--- src/rtl/opt_decryptor_if.sv ---
// opt_decryptor_if: link-side bundle of the one-time-pad decryptor.
//   pad_valid/pad_idx/pad_data : pad-load strobe, always accepted (no ready).
//   ct_valid/ct_ready/ct_idx/ct_data : ciphertext byte channel.
//   pt_valid/pt_ready/pt_data/pt_idx/pt_err : plaintext byte channel.
//
// Handshake semantics (both ct and pt channels): a transfer happens on a
// rising clock edge where valid and ready are both high. Once valid is high
// the producer holds its payload stable until that transfer occurs. Ready may
// depend combinationally on the consumer state but never on valid.
//
// Modports: slave is the decryptor side, master is the link/consumer side.
interface opt_decryptor_if #(
  parameter int WIDTH = 8,
  parameter int IDX_W = 3
);
  logic             pad_valid;
  logic [IDX_W-1:0] pad_idx;
  logic [WIDTH-1:0] pad_data;

  logic             ct_valid;
  logic             ct_ready;
  logic [IDX_W-1:0] ct_idx;
  logic [WIDTH-1:0] ct_data;

  logic             pt_valid;
  logic             pt_ready;
  logic [WIDTH-1:0] pt_data;
  logic [IDX_W-1:0] pt_idx;
  logic             pt_err;

  modport slave (
    input  pad_valid, pad_idx, pad_data,
    input  ct_valid, ct_idx, ct_data,
    output ct_ready,
    output pt_valid, pt_data, pt_idx, pt_err,
    input  pt_ready
  );

  modport master (
    output pad_valid, pad_idx, pad_data,
    output ct_valid, ct_idx, ct_data,
    input  ct_ready,
    input  pt_valid, pt_data, pt_idx, pt_err,
    output pt_ready
  );
endinterface

--- src/rtl/opt_decryptor.sv ---
// opt_decryptor: receive end of a one-time-pad link.
// Holds up to DEPTH pads loaded over the pad channel and decrypts each
// ciphertext byte with the pad in the slot it is tagged with. A slot is
// invalidated when consumed, so every pad is used at most once; a byte that
// finds its slot empty is emitted as pt_err with zero data.
//
// Ports:
//   clk, rst    : clock, synchronous active-high reset
//   ena         : block enable; low freezes accepts, loads and state
//                 (a held plaintext byte can still drain)
//   flush       : single-cycle request to wipe all pads (DEPTH enabled cycles)
//   busy        : registered, high while flushing
//   pads_avail  : registered count of loaded, unused slots
//   seq_err     : sticky, ct_idx left the 0..DEPTH-1 wrap order
//   err_count   : saturating count of empty-slot consumes and dropped loads
//   state_dbg   : current FSM state (1 = FLUSH)
//   bus         : pad / ciphertext / plaintext channels (slave side)
module opt_decryptor #(
  parameter int WIDTH = 8,
  parameter int DEPTH = 8,
  parameter int IDX_W = 3
) (
  input  logic                  clk,
  input  logic                  rst,
  input  logic                  ena,
  input  logic                  flush,
  output logic                  busy,
  output logic [IDX_W:0]        pads_avail,
  output logic                  seq_err,
  output logic [7:0]            err_count,
  output logic                  state_dbg,
  opt_decryptor_if.slave        bus
);

  typedef enum logic [0:0] {
    RUN   = 1'b0,
    FLUSH = 1'b1
  } state_t;

  localparam logic [IDX_W-1:0] LAST_IDX = IDX_W'(DEPTH - 1);

  state_t           state;
  state_t           state_next;

  logic [DEPTH-1:0] slot_vld;
  logic [DEPTH-1:0] vld_next;
  logic [WIDTH-1:0] pad_mem [DEPTH];
  logic [IDX_W-1:0] ptr;
  logic [IDX_W-1:0] exp_idx;
  logic [IDX_W:0]   avail_next;

  logic             accept;
  logic             hit;
  logic             load_en;
  logic             load_ok;
  logic             load_drop;
  logic             enter_flush;
  logic             flush_step;
  logic [1:0]       err_inc;
  logic [8:0]       err_sum;
  logic [7:0]       err_next;

  assign state_dbg = (state == FLUSH);

  // Only combinational output: a new byte is taken when running and the
  // output register is empty or being drained this cycle.
  assign bus.ct_ready = ena & (state == RUN) & (~bus.pt_valid | bus.pt_ready);
  assign accept       = bus.ct_valid & bus.ct_ready;

  // Load and consume both look at the pre-cycle valid bit of their slot.
  assign hit          = slot_vld[bus.ct_idx];
  assign load_en      = ena & bus.pad_valid & (state == RUN);
  assign load_ok      = load_en & ~slot_vld[bus.pad_idx];
  assign load_drop    = load_en &  slot_vld[bus.pad_idx];

  assign enter_flush  = ena & flush & (state == RUN);
  assign flush_step   = ena & (state == FLUSH);

  // FSM next state
  always_comb begin
    state_next = state;
    case (state)
      RUN:     if (ena && flush) state_next = FLUSH;
      FLUSH:   if (ena && (ptr == LAST_IDX)) state_next = RUN;
      default: state_next = RUN;
    endcase
  end

  // FSM state register
  always_ff @(posedge clk) begin
    if (rst) state <= RUN;
    else     state <= state_next;
  end

  // Slot valid bits after this cycle. The consume clear is applied before the
  // load set, so a same-slot load into an empty slot still leaves it valid,
  // while a same-slot load into a full slot was already dropped.
  always_comb begin
    vld_next = slot_vld;
    if (flush_step) vld_next[ptr] = 1'b0;
    if (accept)     vld_next[bus.ct_idx] = 1'b0;
    if (load_ok)    vld_next[bus.pad_idx] = 1'b1;
  end

  always_comb begin
    avail_next = '0;
    for (int i = 0; i < DEPTH; i++) begin
      avail_next = avail_next + (IDX_W+1)'(vld_next[i]);
    end
  end

  // Error counter: up to two events per cycle, saturating at 255.
  always_comb begin
    err_inc  = 2'(accept & ~hit) + 2'(load_drop);
    err_sum  = {1'b0, err_count} + 9'(err_inc);
    err_next = err_sum[8] ? 8'hFF : err_sum[7:0];
  end

  always_ff @(posedge clk) begin
    if (rst) begin
      slot_vld    <= '0;
      for (int i = 0; i < DEPTH; i++) pad_mem[i] <= '0;
      ptr         <= '0;
      exp_idx     <= '0;
      seq_err     <= 1'b0;
      busy        <= 1'b0;
      pads_avail  <= '0;
      err_count   <= '0;
      bus.pt_valid <= 1'b0;
      bus.pt_data  <= '0;
      bus.pt_idx   <= '0;
      bus.pt_err   <= 1'b0;
    end else begin
      slot_vld   <= vld_next;
      pads_avail <= avail_next;
      busy       <= (state_next == FLUSH);
      err_count  <= err_next;

      if (load_ok)    pad_mem[bus.pad_idx] <= bus.pad_data;
      if (flush_step) pad_mem[ptr] <= '0;

      if (enter_flush)     ptr <= '0;
      else if (flush_step) ptr <= ptr + IDX_W'(1);

      // Entering FLUSH restarts the expected order; it takes priority over a
      // byte accepted in the same cycle.
      if (enter_flush) begin
        exp_idx <= '0;
        seq_err <= 1'b0;
      end else if (accept) begin
        exp_idx <= exp_idx + IDX_W'(1);
        if (bus.ct_idx != exp_idx) seq_err <= 1'b1;
      end

      if (accept) begin
        bus.pt_valid <= 1'b1;
        bus.pt_idx   <= bus.ct_idx;
        bus.pt_err   <= ~hit;
        bus.pt_data  <= hit ? (pad_mem[bus.ct_idx] ^ bus.ct_data) : '0;
      end else if (bus.pt_ready) begin
        bus.pt_valid <= 1'b0;
      end
    end
  end

endmodule
--- src/flat_wrapper.sv ---
// flat-port wrapper written by rule: the top's interface ports become plain ports
module opt_decryptor_flat 
#(
  parameter int WIDTH = 8,
  parameter int DEPTH = 8,
  parameter int IDX_W = 3
)
  (clk, rst, ena, flush, busy, pads_avail, seq_err, err_count, state_dbg, bus_pad_valid, bus_pad_idx, bus_pad_data, bus_ct_valid, bus_ct_idx, bus_ct_data, bus_ct_ready, bus_pt_valid, bus_pt_data, bus_pt_idx, bus_pt_err, bus_pt_ready);
  opt_decryptor_if #(.WIDTH(WIDTH), .IDX_W(IDX_W)) bus_i ();
  input  logic clk;
  input  logic rst;
  input  logic ena;
  input  logic flush;
  output logic busy;
  output logic [IDX_W:0] pads_avail;
  output logic seq_err;
  output logic [7:0] err_count;
  output logic state_dbg;
  input wire logic [$bits(bus_i.pad_valid)-1:0] bus_pad_valid;
  input wire logic [$bits(bus_i.pad_idx)-1:0] bus_pad_idx;
  input wire logic [$bits(bus_i.pad_data)-1:0] bus_pad_data;
  input wire logic [$bits(bus_i.ct_valid)-1:0] bus_ct_valid;
  input wire logic [$bits(bus_i.ct_idx)-1:0] bus_ct_idx;
  input wire logic [$bits(bus_i.ct_data)-1:0] bus_ct_data;
  output wire logic [$bits(bus_i.ct_ready)-1:0] bus_ct_ready;
  output wire logic [$bits(bus_i.pt_valid)-1:0] bus_pt_valid;
  output wire logic [$bits(bus_i.pt_data)-1:0] bus_pt_data;
  output wire logic [$bits(bus_i.pt_idx)-1:0] bus_pt_idx;
  output wire logic [$bits(bus_i.pt_err)-1:0] bus_pt_err;
  input wire logic [$bits(bus_i.pt_ready)-1:0] bus_pt_ready;
  assign bus_i.pad_valid = bus_pad_valid;
  assign bus_i.pad_idx = bus_pad_idx;
  assign bus_i.pad_data = bus_pad_data;
  assign bus_i.ct_valid = bus_ct_valid;
  assign bus_i.ct_idx = bus_ct_idx;
  assign bus_i.ct_data = bus_ct_data;
  assign bus_ct_ready = bus_i.ct_ready;
  assign bus_pt_valid = bus_i.pt_valid;
  assign bus_pt_data = bus_i.pt_data;
  assign bus_pt_idx = bus_i.pt_idx;
  assign bus_pt_err = bus_i.pt_err;
  assign bus_i.pt_ready = bus_pt_ready;
  opt_decryptor #(.WIDTH(WIDTH), .DEPTH(DEPTH), .IDX_W(IDX_W)) u_core (.clk(clk), .rst(rst), .ena(ena), .flush(flush), .busy(busy), .pads_avail(pads_avail), .seq_err(seq_err), .err_count(err_count), .state_dbg(state_dbg), .bus(bus_i));
endmodule
--- config.mk ---
export PLATFORM = ihp-sg13g2
export DESIGN_NAME = opt_decryptor_flat
export DESIGN_NICKNAME = d
export VERILOG_FILES = /design/src/rtl/opt_decryptor_if.sv /design/src/rtl/opt_decryptor.sv /design/src/flat_wrapper.sv
export SDC_FILE = /design/constraint.sdc
export NUM_CORES = 1
export LEC_CHECK = 0
export BUFFER_PORTS_ARGS = -buffer_cell sg13g2_buf_2
export CORE_AREA = 25 25 160 163
export CTS_BUF_LIST = sg13g2_buf_16
export CTS_CLUSTER_DIAMETER = 100
export CTS_CLUSTER_SIZE = 6
export DETAILED_ROUTE_END_ITERATION = 8
export DIE_AREA = 0 0 185 188
export PLACE_DENSITY = 0.79
export SLEW_MARGIN = 5
export SYNTH_ARGS = -nofsm -noshare
export SYNTH_HDL_FRONTEND = slang
export SYNTH_SLANG_ARGS = --single-unit
--- constraint.sdc ---
create_clock -name clk -period 4.62 [get_ports clk]
set_input_delay 0.924 -clock clk [delete_from_list [all_inputs] [get_ports clk]]
set_output_delay 0.924 -clock clk [all_outputs]
set_load 0.1 [all_outputs]
== Word-level counts from Yosys, hierarchy flattened ==
Memories as Yosys holds them, arrays and structs flattened.
Cells that the tools add are included.

* Register bits after elaboration: 41
* Bits in writable memories: 64
* Output and inout bits: 29
* Memories: 1

{| class="wikitable"
|+ Memory list
! name !! depth !! bits a word !! read ports !! clocked after memory_dff !! wr ports !! line !! RTL
|-
| u_core.pad_mem || 8 || 8 || 1 || 0 || 8 || opt_decryptor.sv:47 || <nowiki>logic [WIDTH-1:0] pad_mem [DEPTH];</nowiki>
|}

* $add $sub $neg: 11
* Order comparisons: 6
* Equality and inequality tests: 2
* Muxes and demuxes: 34
* Bitwise logic cells: 23
* Reductions and logical operators: 10

{| class="wikitable"
|+ Operators with widths
! kind !! number
|-
| two-way mux 8 bit || 7
|-
| adder 4 x 1 -> 4 bit || 6
|-
| two-way mux 1 bit || 19
|-
| AND 8 bit || 2
|-
| inverter 8 bit || 2
|-
| OR reduction 8 bit || 2
|-
| less-than comparator 3 x 4 -> 1 bit (second input constant) || 3
|-
| AND 1 bit || 10
|-
| adder 8 x 2 -> 9 bit || 1
|-
| demux 1 bit (select 3 bit) || 3
|-
| >= comparator 3 x 1 -> 1 bit (second input constant) || 3
|-
| OR 8 bit || 1
|-
| XOR 8 bit || 1
|-
| adder 3 x 1 -> 3 bit (second input constant) || 2
|-
| binary-select mux 1 bit (select 3 bit) || 2
|-
| two-way mux 3 bit || 2
|-
| logical AND 1 bit || 5
|-
| inverter 1 bit || 4
|-
| equality test 3 bit (second input constant) || 1
|-
| inequality test 3 bit || 1
|-
| adder 1 x 1 -> 2 bit || 1
|-
| adder 2 x 1 -> 2 bit || 1
|-
| AND 1 x 2 -> 2 bit || 1
|-
| inverter 1 -> 2 bit || 1
|-
| other kinds (5) || 5
|}

== Depth between registers and ports, before layout ==
Gate-level depths: netlist (run 1).

* Word-level depth: 18
* Gate-level depth with buffers: 13
* Depth with buffers taken out: 9

== Worst setup path after synthesis (run 1) ==
No wires, ideal clock.

* Path kind: in2reg
* From: input port ena
* To: register u_core.err_count[0]
* Arrival time: 2.916 ns
* Data required time: 4.494 ns
* Slack: 1.578 ns
* Stages on the path: 13
* Path buffers: 4
* Path through: buf_8 nand2b_1 buf_8 nor2_1 and2_1 buf_4 and3_1 o21ai_1 nand2_1 and4_1 nand3_1 buf_2 a21oi_1

* Cells in the longest elaborated chain, start to end: 7

{| class="wikitable"
|+ RTL lines
! what !! line !! RTL
|-
| from (decl) || flat_wrapper.sv:12 || <nowiki>input logic ena;</nowiki>
|-
| AND 1 bit (2 in a row) || opt_decryptor.sv:67 || <nowiki>assign bus.ct_ready = ena & (state == RUN) & (~bus.pt_valid | bus.pt_ready);</nowiki>
|-
| named net bus_ct_ready || flat_wrapper.sv:25 || <nowiki>output wire logic [$bits(bus_i.ct_ready)-1:0] bus_ct_ready;</nowiki>
|-
| AND 1 bit || opt_decryptor.sv:68 || <nowiki>assign accept = bus.ct_valid & bus.ct_ready;</nowiki>
|-
| AND 1 x 2 -> 2 bit || opt_decryptor.sv:114 || <nowiki>err_inc = 2'(accept & ~hit) + 2'(load_drop);</nowiki>
|-
| adder 2 x 1 -> 2 bit || opt_decryptor.sv:114 ||
|-
| adder 8 x 2 -> 9 bit || opt_decryptor.sv:115 || <nowiki>err_sum = {1'b0, err_count} + 9'(err_inc);</nowiki>
|-
| two-way mux 8 bit || opt_decryptor.sv:116 || <nowiki>err_next = err_sum[8] ? 8'hFF : err_sum[7:0];</nowiki>
|-
| to (signal assigned) || opt_decryptor.sv:137 || <nowiki>err_count <= err_next;</nowiki>
|-
| to (decl) || opt_decryptor.sv:30 || <nowiki>output logic [7:0] err_count,</nowiki>
|}

The timed path passes the listed nets, and every way through them passes these cells.
A chain may end at the register's enable or synchronous reset.

== Final worst setup path (run 1) ==
* From: input port bus_ct_idx[0]
* To: register u_core.err_count[1]

* Cells in the longest elaborated chain, start to end: 7

{| class="wikitable"
|+ RTL lines
! what !! line !! RTL
|-
| from (decl) || flat_wrapper.sv:23 || <nowiki>input wire logic [$bits(bus_i.ct_idx)-1:0] bus_ct_idx;</nowiki>
|-
| binary-select mux 1 bit (select 3 bit) || opt_decryptor.sv:71 || <nowiki>assign hit = slot_vld[bus.ct_idx];</nowiki>
|-
| two-way mux 1 bit (implied by the code) || opt_decryptor.sv:71 ||
|-
| inverter 1 -> 2 bit || opt_decryptor.sv:114 ||
|-
| AND 1 x 2 -> 2 bit || opt_decryptor.sv:114 ||
|-
| adder 2 x 1 -> 2 bit || opt_decryptor.sv:114 ||
|-
| adder 8 x 2 -> 9 bit || opt_decryptor.sv:115 ||
|-
| two-way mux 8 bit || opt_decryptor.sv:116 ||
|}

No other way between the ends. The select of a mux whose other input is x is not followed.

==> results.yml, run 1 <==
finish:
  layout.nets: 818
  design_area_um2: 12520
  layout.core_utilization: 0.6848
  final_layout_size_suffix_gt1_frac: 0.1008
  synthToLayoutAreaGrowth_pct: 17.42
  num_antenna_cells: 0
  most-common-layout-cells: "105 x sg13g2_dfrbpq_1, 105 x sg13g2_tiehi, 92 x sg13g2_o21ai_1"
worst_setup_path:
  rr_startpoint: "u_core.state_dbg"
  r2r_end: "u_core.pads_avail[1]"
  critPathMostFrequentCell: "sg13g2_buf_1"
  r2r_slack_ns: 2.43
  cp_slowest_stage_delay_ns: 0.25
  crit_arrival_ns: 2.93
  critical_path.slowest_cell: "sg13g2_nand3_1"
  r2r_cells: 10
  crit_path_max_fanout: 8
  setup_crit_path_kind: "input port to register"
  worst_setup_path_end_kind: "register"
  timing.critical_path.cells: "buf_2 > buf_1 > buf_1 > buf_1 > nor2_1 > a21o_1 > a22oi_1 > and3_1 > o21ai_1 > nand2_1 > and4_1 > nand3_1 > a21oi_1"
  cp_data_required_time_ns: 4.71
  cp-start-kind: "input port"
min_path:
  worst_hold_startpoint: "u_core.seq_err"
  timing.hold.worst_path_depth: 2
  hold_path_end: "u_core.seq_err"
  hold_path_class: "register to register"
cts:
  cts.sinks: 105
  holdBufCountCts: 0
  numCtsBuffers: 17
  clkLatencyLatePin_ns: 0.22
  tritoncts: "built"
  cts_repair_resize_count: 0
  clock_tree.htree_level_count: 4
  cts_setup_buffers: 0
  cts_max_path_buffers: 2
  clkSlewWorstSetupHoldPaths_ns: 0.03
  clock-root-buffer: "sg13g2_buf_16"
yosys:
  synth.lib_cells_used.distinct: 36
  ys_seq_area_frac: 0.4823
  synth-seq-cells: 105
  syn-instance-count: 613
  yosys_warnings: 1
  syn-cell-area_um2: 10670
  synth.avg_cell_area_um2: 17.40
floorplan:
  initial_utilization: 0.5832
  well_tap_count: 0
  core_outline_area_um2: 18290
  core.rowCount: 36
  design.portCount: 58
  die_y_um: 188
  die_area_um2: 34780
  width_of_the_die_um: 185
route:
  detail_route.wl_per_cell_um: 25.76
  route.detailed.vias_per_inst: 6.155
  final_antenna_net_count: 0
  drtIter0Drc: 395
  drt-total-wl_mm: 20.45
  dr.pass1.iters: 4
  detail_route.drc_violations: 0
  vias: 4887
timing:
  worst_pin_slew_ns: 0.3744
  setup_total_negative_slack_ns: 0
  setup_repair_after_global_routing_missed_its_margin: "false"
  setup_viol: 0
  maxSlewHeadroom: 0.8507
  period_needed_ns: 2.847
  pins_over_their_fanout_limit: 1
  hold_viol_final: 0
  maxClockFrequency_mhz: 351.3
  final_critical_path_share_of_the_clock_period: 0.6161
  clock-skew-final_ns: 0.002854
  slew_violations: 0
  crit_path_setup_slack_layout_ns: 1.774
power_and_ir_drop:
  power_density_nw_per_um2: 177.1
  leakagePower_nw: 434.4
  peak_vdd_ir_uv: 4204
placed_design:
  port-buffer-count: 57
  place.gp.congestion: 0.5235
  placement.cell_area_um2: 11720
  setup_slack_at_placement_ns: 1.619
  detailedPlacementHpwl_mm: 15.97
global_route:
  grt-ovfl-total: 0
  largest_net_degree_at_the_start_of_global_routing: 17
  gr-usage-all-layers: 0.08083
  via_count_of_the_first_global_routing_pass: 4889
  initial_antenna_violation_count: 0
  global_route_wire_length_before_repair_mm: 32.28
run:
  max_cap_viol_count: 0
status:
  status: "complete, but fails checks"
  failing_checks: "fanout limit"
## report_power, final
part	total [mW]	switching [mW]	internal, mW
combinational	0.161	0.104	0.0573
clock	0.795	0.259	0.535
sequential	1.26	0.00737	1.25
## cell usage after synthesis
| cell | n | area [um^2] |
|---|---|---|
| sg13g2_a21o_1 | 5 | 63.50 |
| sg13g2_a21oi_1 | 24 | 217.7 |
| sg13g2_a221oi_1 | 4 | 58.06 |
| sg13g2_a22oi_1 | 23 | 249.5 |
| sg13g2_and2_1 | 12 | 108.9 |
| sg13g2_and3_1 | 3 | 38.10 |
| sg13g2_and4_1 | 4 | 58.06 |
| sg13g2_buf_1 | 30 | 217.7 |
| sg13g2_buf_16 | 1 | 45.36 |
| sg13g2_buf_2 | 6 | 54.43 |
| sg13g2_buf_4 | 11 | 159.7 |
| sg13g2_buf_8 | 4 | 94.35 |
| sg13g2_dfrbpq_1 | 105 | 5144 |
| sg13g2_inv_1 | 8 | 43.55 |
| sg13g2_mux2_1 | 20 | 362.9 |
| sg13g2_mux4_1 | 8 | 304.8 |
| sg13g2_nand2_1 | 42 | 304.8 |
| sg13g2_nand2b_1 | 13 | 117.9 |
| sg13g2_nand3_1 | 8 | 72.58 |
| sg13g2_nand3b_1 | 66 | 838.3 |
| sg13g2_nand4_1 | 3 | 32.66 |
| sg13g2_nor2_1 | 47 | 341.1 |
| sg13g2_nor2_2 | 1 | 10.89 |
| sg13g2_nor2b_1 | 14 | 127.0 |
| sg13g2_nor3_1 | 9 | 81.65 |
| sg13g2_nor4_1 | 5 | 54.43 |
| sg13g2_nor4_2 | 2 | 43.55 |
| sg13g2_o21ai_1 | 92 | 834.6 |
| sg13g2_or2_1 | 4 | 36.29 |
| sg13g2_or2_2 | 2 | 21.77 |
| sg13g2_or3_1 | 1 | 12.70 |
| sg13g2_or3_2 | 1 | 14.52 |
| sg13g2_or4_1 | 5 | 72.58 |
| sg13g2_tiehi | 1 | 7.258 |
| sg13g2_xnor2_1 | 15 | 217.7 |
| sg13g2_xor2_1 | 14 | 203.2 |
## cell type report
| cell class | instances | area (um^2) |
|---|---|---|
| fillers | 856 | 5764 |
| flip-flops and latches | 105 | 5144 |
| multi-input cells | 447 | 4901 |
| repair buffers | 105 | 865.5 |
| clock buffers | 17 | 771.1 |
| tie cells | 105 | 762.0 |
| inverters | 8 | 43.55 |
| clock inverters | 7 | 38.10 |
## metrics by stage
| step | hold slack [ns] | power (mW) | instances |
|---|---|---|---|
| after floorplan | 0.2716 | 1.400 | 717 |
| after global placement | 0.2765 | 1.426 | 770 |
| after detailed placement | 0.2760 | 1.430 | 770 |
| after CTS | 0.2831 | 2.229 | 794 |
| after global routing | 0.2928 | 2.280 | 794 |
| final | 0.2819 | 2.218 | 794 |
## critical path: cells and delay by family
| kind | cells | cell delay (ns) |
|---|---|---|
| AOI/OAI and AO/OA | 4 | 0.44 |
| buffers and inverters | 4 | 0.64 |
| and+or+nand+nor | 5 | 0.93 |
## flip-flops by register name (all words and copies together) (netlist names)
register and flops:
u_core.pad_mem 64, u_core.bus.pt_data 8, u_core.err_count 8, u_core.slot_vld 8, u_core.pads_avail 4, u_core.bus.pt_idx 3, u_core.exp_idx 3, u_core.ptr 3
u_core.bus.pt_err 1, u_core.bus.pt_valid 1, u_core.seq_err 1, u_core.state_dbg 1
## worst max path at each step
stage / start / end / slack, ns / depth (start not counted)
detailed placement: bus_ct_idx[0] / u_core.err_count[0] / 1.62 / 13
CTS: bus_ct_idx[0] / u_core.err_count[1] / 1.82 / 13
global placement: bus_ct_idx[0] / u_core.err_count[1] / 1.70 / 13
global route: bus_ct_idx[0] / u_core.err_count[0] / 1.64 / 13
finish: bus_ct_idx[0] / u_core.err_count[1] / 1.77 / 13
floorplan: ena / u_core.err_count[0] / 1.58 / 13
## kinds of logic after synthesis
kind of cell | after synthesis | synth area share
AO/OA/AOI/OAI | 148 | 0.1335
multiplexers | 28 | 0.06260
other | 1 | 0.0006804
buffers and inverters | 60 | 0.05767
flip-flops | 105 | 0.4823
XOR/XNOR | 29 | 0.03947
AND/OR/NAND/NOR | 242 | 0.2239
## metal layers
layer | track usage | vias to the layer above | wire [um]
Metal1 | - | 2503 | -
Metal2 | 0.2107 | 2224 | 10980
Metal3 | 0.1187 | 160 | 8496
Metal4 | 0.003544 | 0 | 969
Metal5 | 0 | - | 0
(Power assumes the default switching activity.)
==> inputs of run 2 (changes only) <==
- ABC_AREA: default -> 1
- CORE_AREA: 25 25 160 163 -> 25 25 154 157
- DIE_AREA: 0 0 185 188 -> 0 0 179 182
- clock period: 4.62 -> 2.77 ns (I/O delays scaled with it)
==> run 2 against run 1 <==
Compared with the run above:
- the flow still finishes with violations (fanout limit)
- clock power rose by 67%
- non-clock buffer count fell by 28
- final cell count rose by 0.63%
- synthesized area fell by 10%
- utilization rose by 2.0 points
- wire length rose by 0.93%
- sequential share of layout area rose by 3.2 points
- flip-flop and latch count did not move
- synthesized cell count fell by 0.49%
- register-to-register slack got worse by 1.8 ns
- combinational power rose by 38%
- largest power group unchanged
==> results.yml, run 2 <==
worst_setup_path:
  setup_crit_path_kind: "input port to register"
  worst_setup_path_end_kind: "register"
  crit_path_max_fanout: 6
  critPathMostFrequentCell: "sg13g2_nand3_1"
  critical_path.slowest_cell: "sg13g2_o21ai_1"
  cp_data_required_time_ns: 2.87
  cp-start-kind: "input port"
  r2r_cells: 15
  crit_arrival_ns: 2.51
  cp_slowest_stage_delay_ns: 0.24
  timing.critical_path.cells: "buf_2 > buf_1 > inv_1 > nand4_1 > nand2_1 > nor2_2 > nand3_1 > o21ai_1 > inv_1 > nand3_1 > nand3_1 > nor2_1 > a21oi_1 > xnor2_1 > nor2b_2 > nand2_2 > nand2_2 > nor2_2"
cts:
  cts.sinks: 105
  clkSlewWorstSetupHoldPaths_ns: 0.03
  numCtsBuffers: 17
  clkLatencyLatePin_ns: 0.22
  cts_max_path_buffers: 2
  cts_repair_resize_count: 0
  clock_tree.htree_level_count: 4
  holdBufCountCts: 0
  cts_setup_buffers: 0
  tritoncts: "built"
  clock-root-buffer: "sg13g2_buf_16"
power_and_ir_drop:
  leakagePower_nw: 371.3
  peak_vdd_ir_uv: 5467
  power_density_nw_per_um2: 315.2
  design_power_total_mw: 3.662
route:
  dr.pass1.iters: 5
  final_antenna_net_count: 0
  vias: 4895
  detail_route.wl_per_cell_um: 25.83
  drt-total-wl_mm: 20.64
  drtIter0Drc: 459
  detail_route.drc_violations: 0
  route.detailed.vias_per_inst: 6.126
finish:
  synthToLayoutAreaGrowth_pct: 20.98
  num_antenna_cells: 0
  layout.nets: 823
  layout.cells.most_common: "sg13g2_nand2_1"
  largest_register: "u_core.pad_mem"
  final_layout_size_suffix_gt1_frac: 0.1377
  layout.core_utilization: 0.7052
  most-common-layout-cells: "139 x sg13g2_nand2_1, 105 x sg13g2_dfrbpq_1, 105 x sg13g2_tiehi"
  flip_flop_count_of_the_largest_register_after_layout: 64
timing:
  slew_violations: 0
  pins_over_their_fanout_limit: 1
  final_critical_path_share_of_the_clock_period: 0.8710
  hold_viol_final: 0
  setup_total_negative_slack_ns: 0
  period_needed_ns: 2.413
  clock-skew-final_ns: 0.005340
  maxSlewHeadroom: 0.8052
  setup_repair_after_global_routing_missed_its_margin: "false"
  hold-worst-slack_ns: 0.2844
  maxClockFrequency_mhz: 414.5
  setup_viol: 0
  worst_pin_slew_ns: 0.4884
yosys:
  synth.cells.most_frequent: "139 x sg13g2_nand2_1, 105 x sg13g2_dfrbpq_1, 86 x sg13g2_o21ai_1"
  synth_area_leaders: "sg13g2_dfrbpq_1 54%, sg13g2_nand2_1 11%, sg13g2_o21ai_1 8.1%"
  yosys_warnings: 1
  post_synth_mux_area_share: 0
  synth-seq-cells: 105
  synth.lib_cells_used.distinct: 31
  syn-instance-count: 610
  synth.avg_cell_area_um2: 15.74
  synth_comb_area_leader: "simple AND/OR/NAND/NOR gates"
  post_synthesis_simple_gate_area_fraction: 0.2166
  synth_largest_area_cell: "sg13g2_dfrbpq_1"
  syn-cell-area_um2: 9602
  post-synth-top-count-cell: "sg13g2_nand2_1"
  ys_seq_area_frac: 0.5358
  synthDominantCellAreaShare: 0.5358
  xor_xnor_share_of_the_synthesized_area: 0.01663
  synth_compound_area_frac: 0.1785
  synth_flop_cell: "sg13g2_dfrbpq_1"
placed_design:
  detailedPlacementHpwl_mm: 15.66
  port-buffer-count: 57
  place.gp.congestion: 0.5332
global_route:
  largest_net_degree_at_the_start_of_global_routing: 17
  grt-ovfl-total: 0
  initial_antenna_violation_count: 0
  gr-usage-all-layers: 0.08825
  global_route_wire_length_before_repair_mm: 32.70
  via_count_of_the_first_global_routing_pass: 4720
floorplan:
  width_of_the_die_um: 179
  die_area_um2: 32580
  well_tap_count: 0
  core_outline_area_um2: 16470
  design.portCount: 58
  initial_utilization: 0.5829
  core.rowCount: 34
  die_y_um: 182
min_path:
  timing.hold.worst_path_depth: 2
  hold_path_class: "register to register"
status:
  failing_checks: "fanout limit"
  status: "complete, but fails checks"
run:
  max_cap_viol_count: 0
-- run 2: per-stage QoR --
stage / worst slack [ns] / instance area [um^2] / std cells
floorplan: 0.3452 / 10360 / 714
global placement: 0.3685 / 10810 / 775
detailed placement: 0.2276 / 10810 / 775
CTS: 0.4328 / 11620 / 799
global route: 0.08530 / 11620 / 799
finish: 0.3573 / 11620 / 799
-- run 2: layout make-up --
cell class                      instances  area [um^2]
Sequential cell                       105         5144
Fill cell                             766         4855
Multi-Input combinational cell        443         3954
Clock buffer                           17        771.1
Tie cell                              105        762.0
Timing Repair Buffer                   77        662.3
Inverter                               45        284.9
Clock inverter                          7        38.10
-- run 2: kinds of logic (layout without fill, tap and decap cells) --
family                    after synthesis  in the layout
buffers and inverters                  61            146
AOI/OAI and AO/OA                     177            177
and+or+nand+nor                       255            255
other                                   1            105
xor gates and xnor gates               11             11
DFF                                   105            105
-- run 2: path summary, 6_finish.rpt --
path,startpoint,endpoint,slack (ns)
max,bus_pad_idx[1],u_core.pads_avail[2],0.36
min reg2reg,u_core.seq_err,u_core.seq_err,0.28
max reg2reg,u_core.state_dbg,u_core.pads_avail[2],0.67
min,u_core.seq_err,u_core.seq_err,0.28
-- run 2: critical path, delay by kind of cell --
kind	cells	cell delay, ns
AO/OA/AOI/OAI	2	0.33
XOR/XNOR	1	0.11
buffers and inverters	4	0.41
AND/OR/NAND/NOR	11	1.09
-- run 2: metal layers --
| metal | part of all wire | GRT usage | routed length [um] | vias up |
|---|---|---|---|---|
| Metal5 | 0 | 0 | 0 | - |
| Metal4 | 0.074 | 0.004513 | 1535 | 2 |
| Metal3 | 0.40 | 0.1239 | 8176 | 221 |
| Metal2 | 0.53 | 0.2365 | 10930 | 2236 |
| Metal1 | - | - | - | 2436 |
-- run 2: power breakdown --
group          switching (mW)  internal, mW
logic                   0.172        0.0499
registers              0.0127          2.09
clock network           0.440         0.893
total                   0.624          3.04
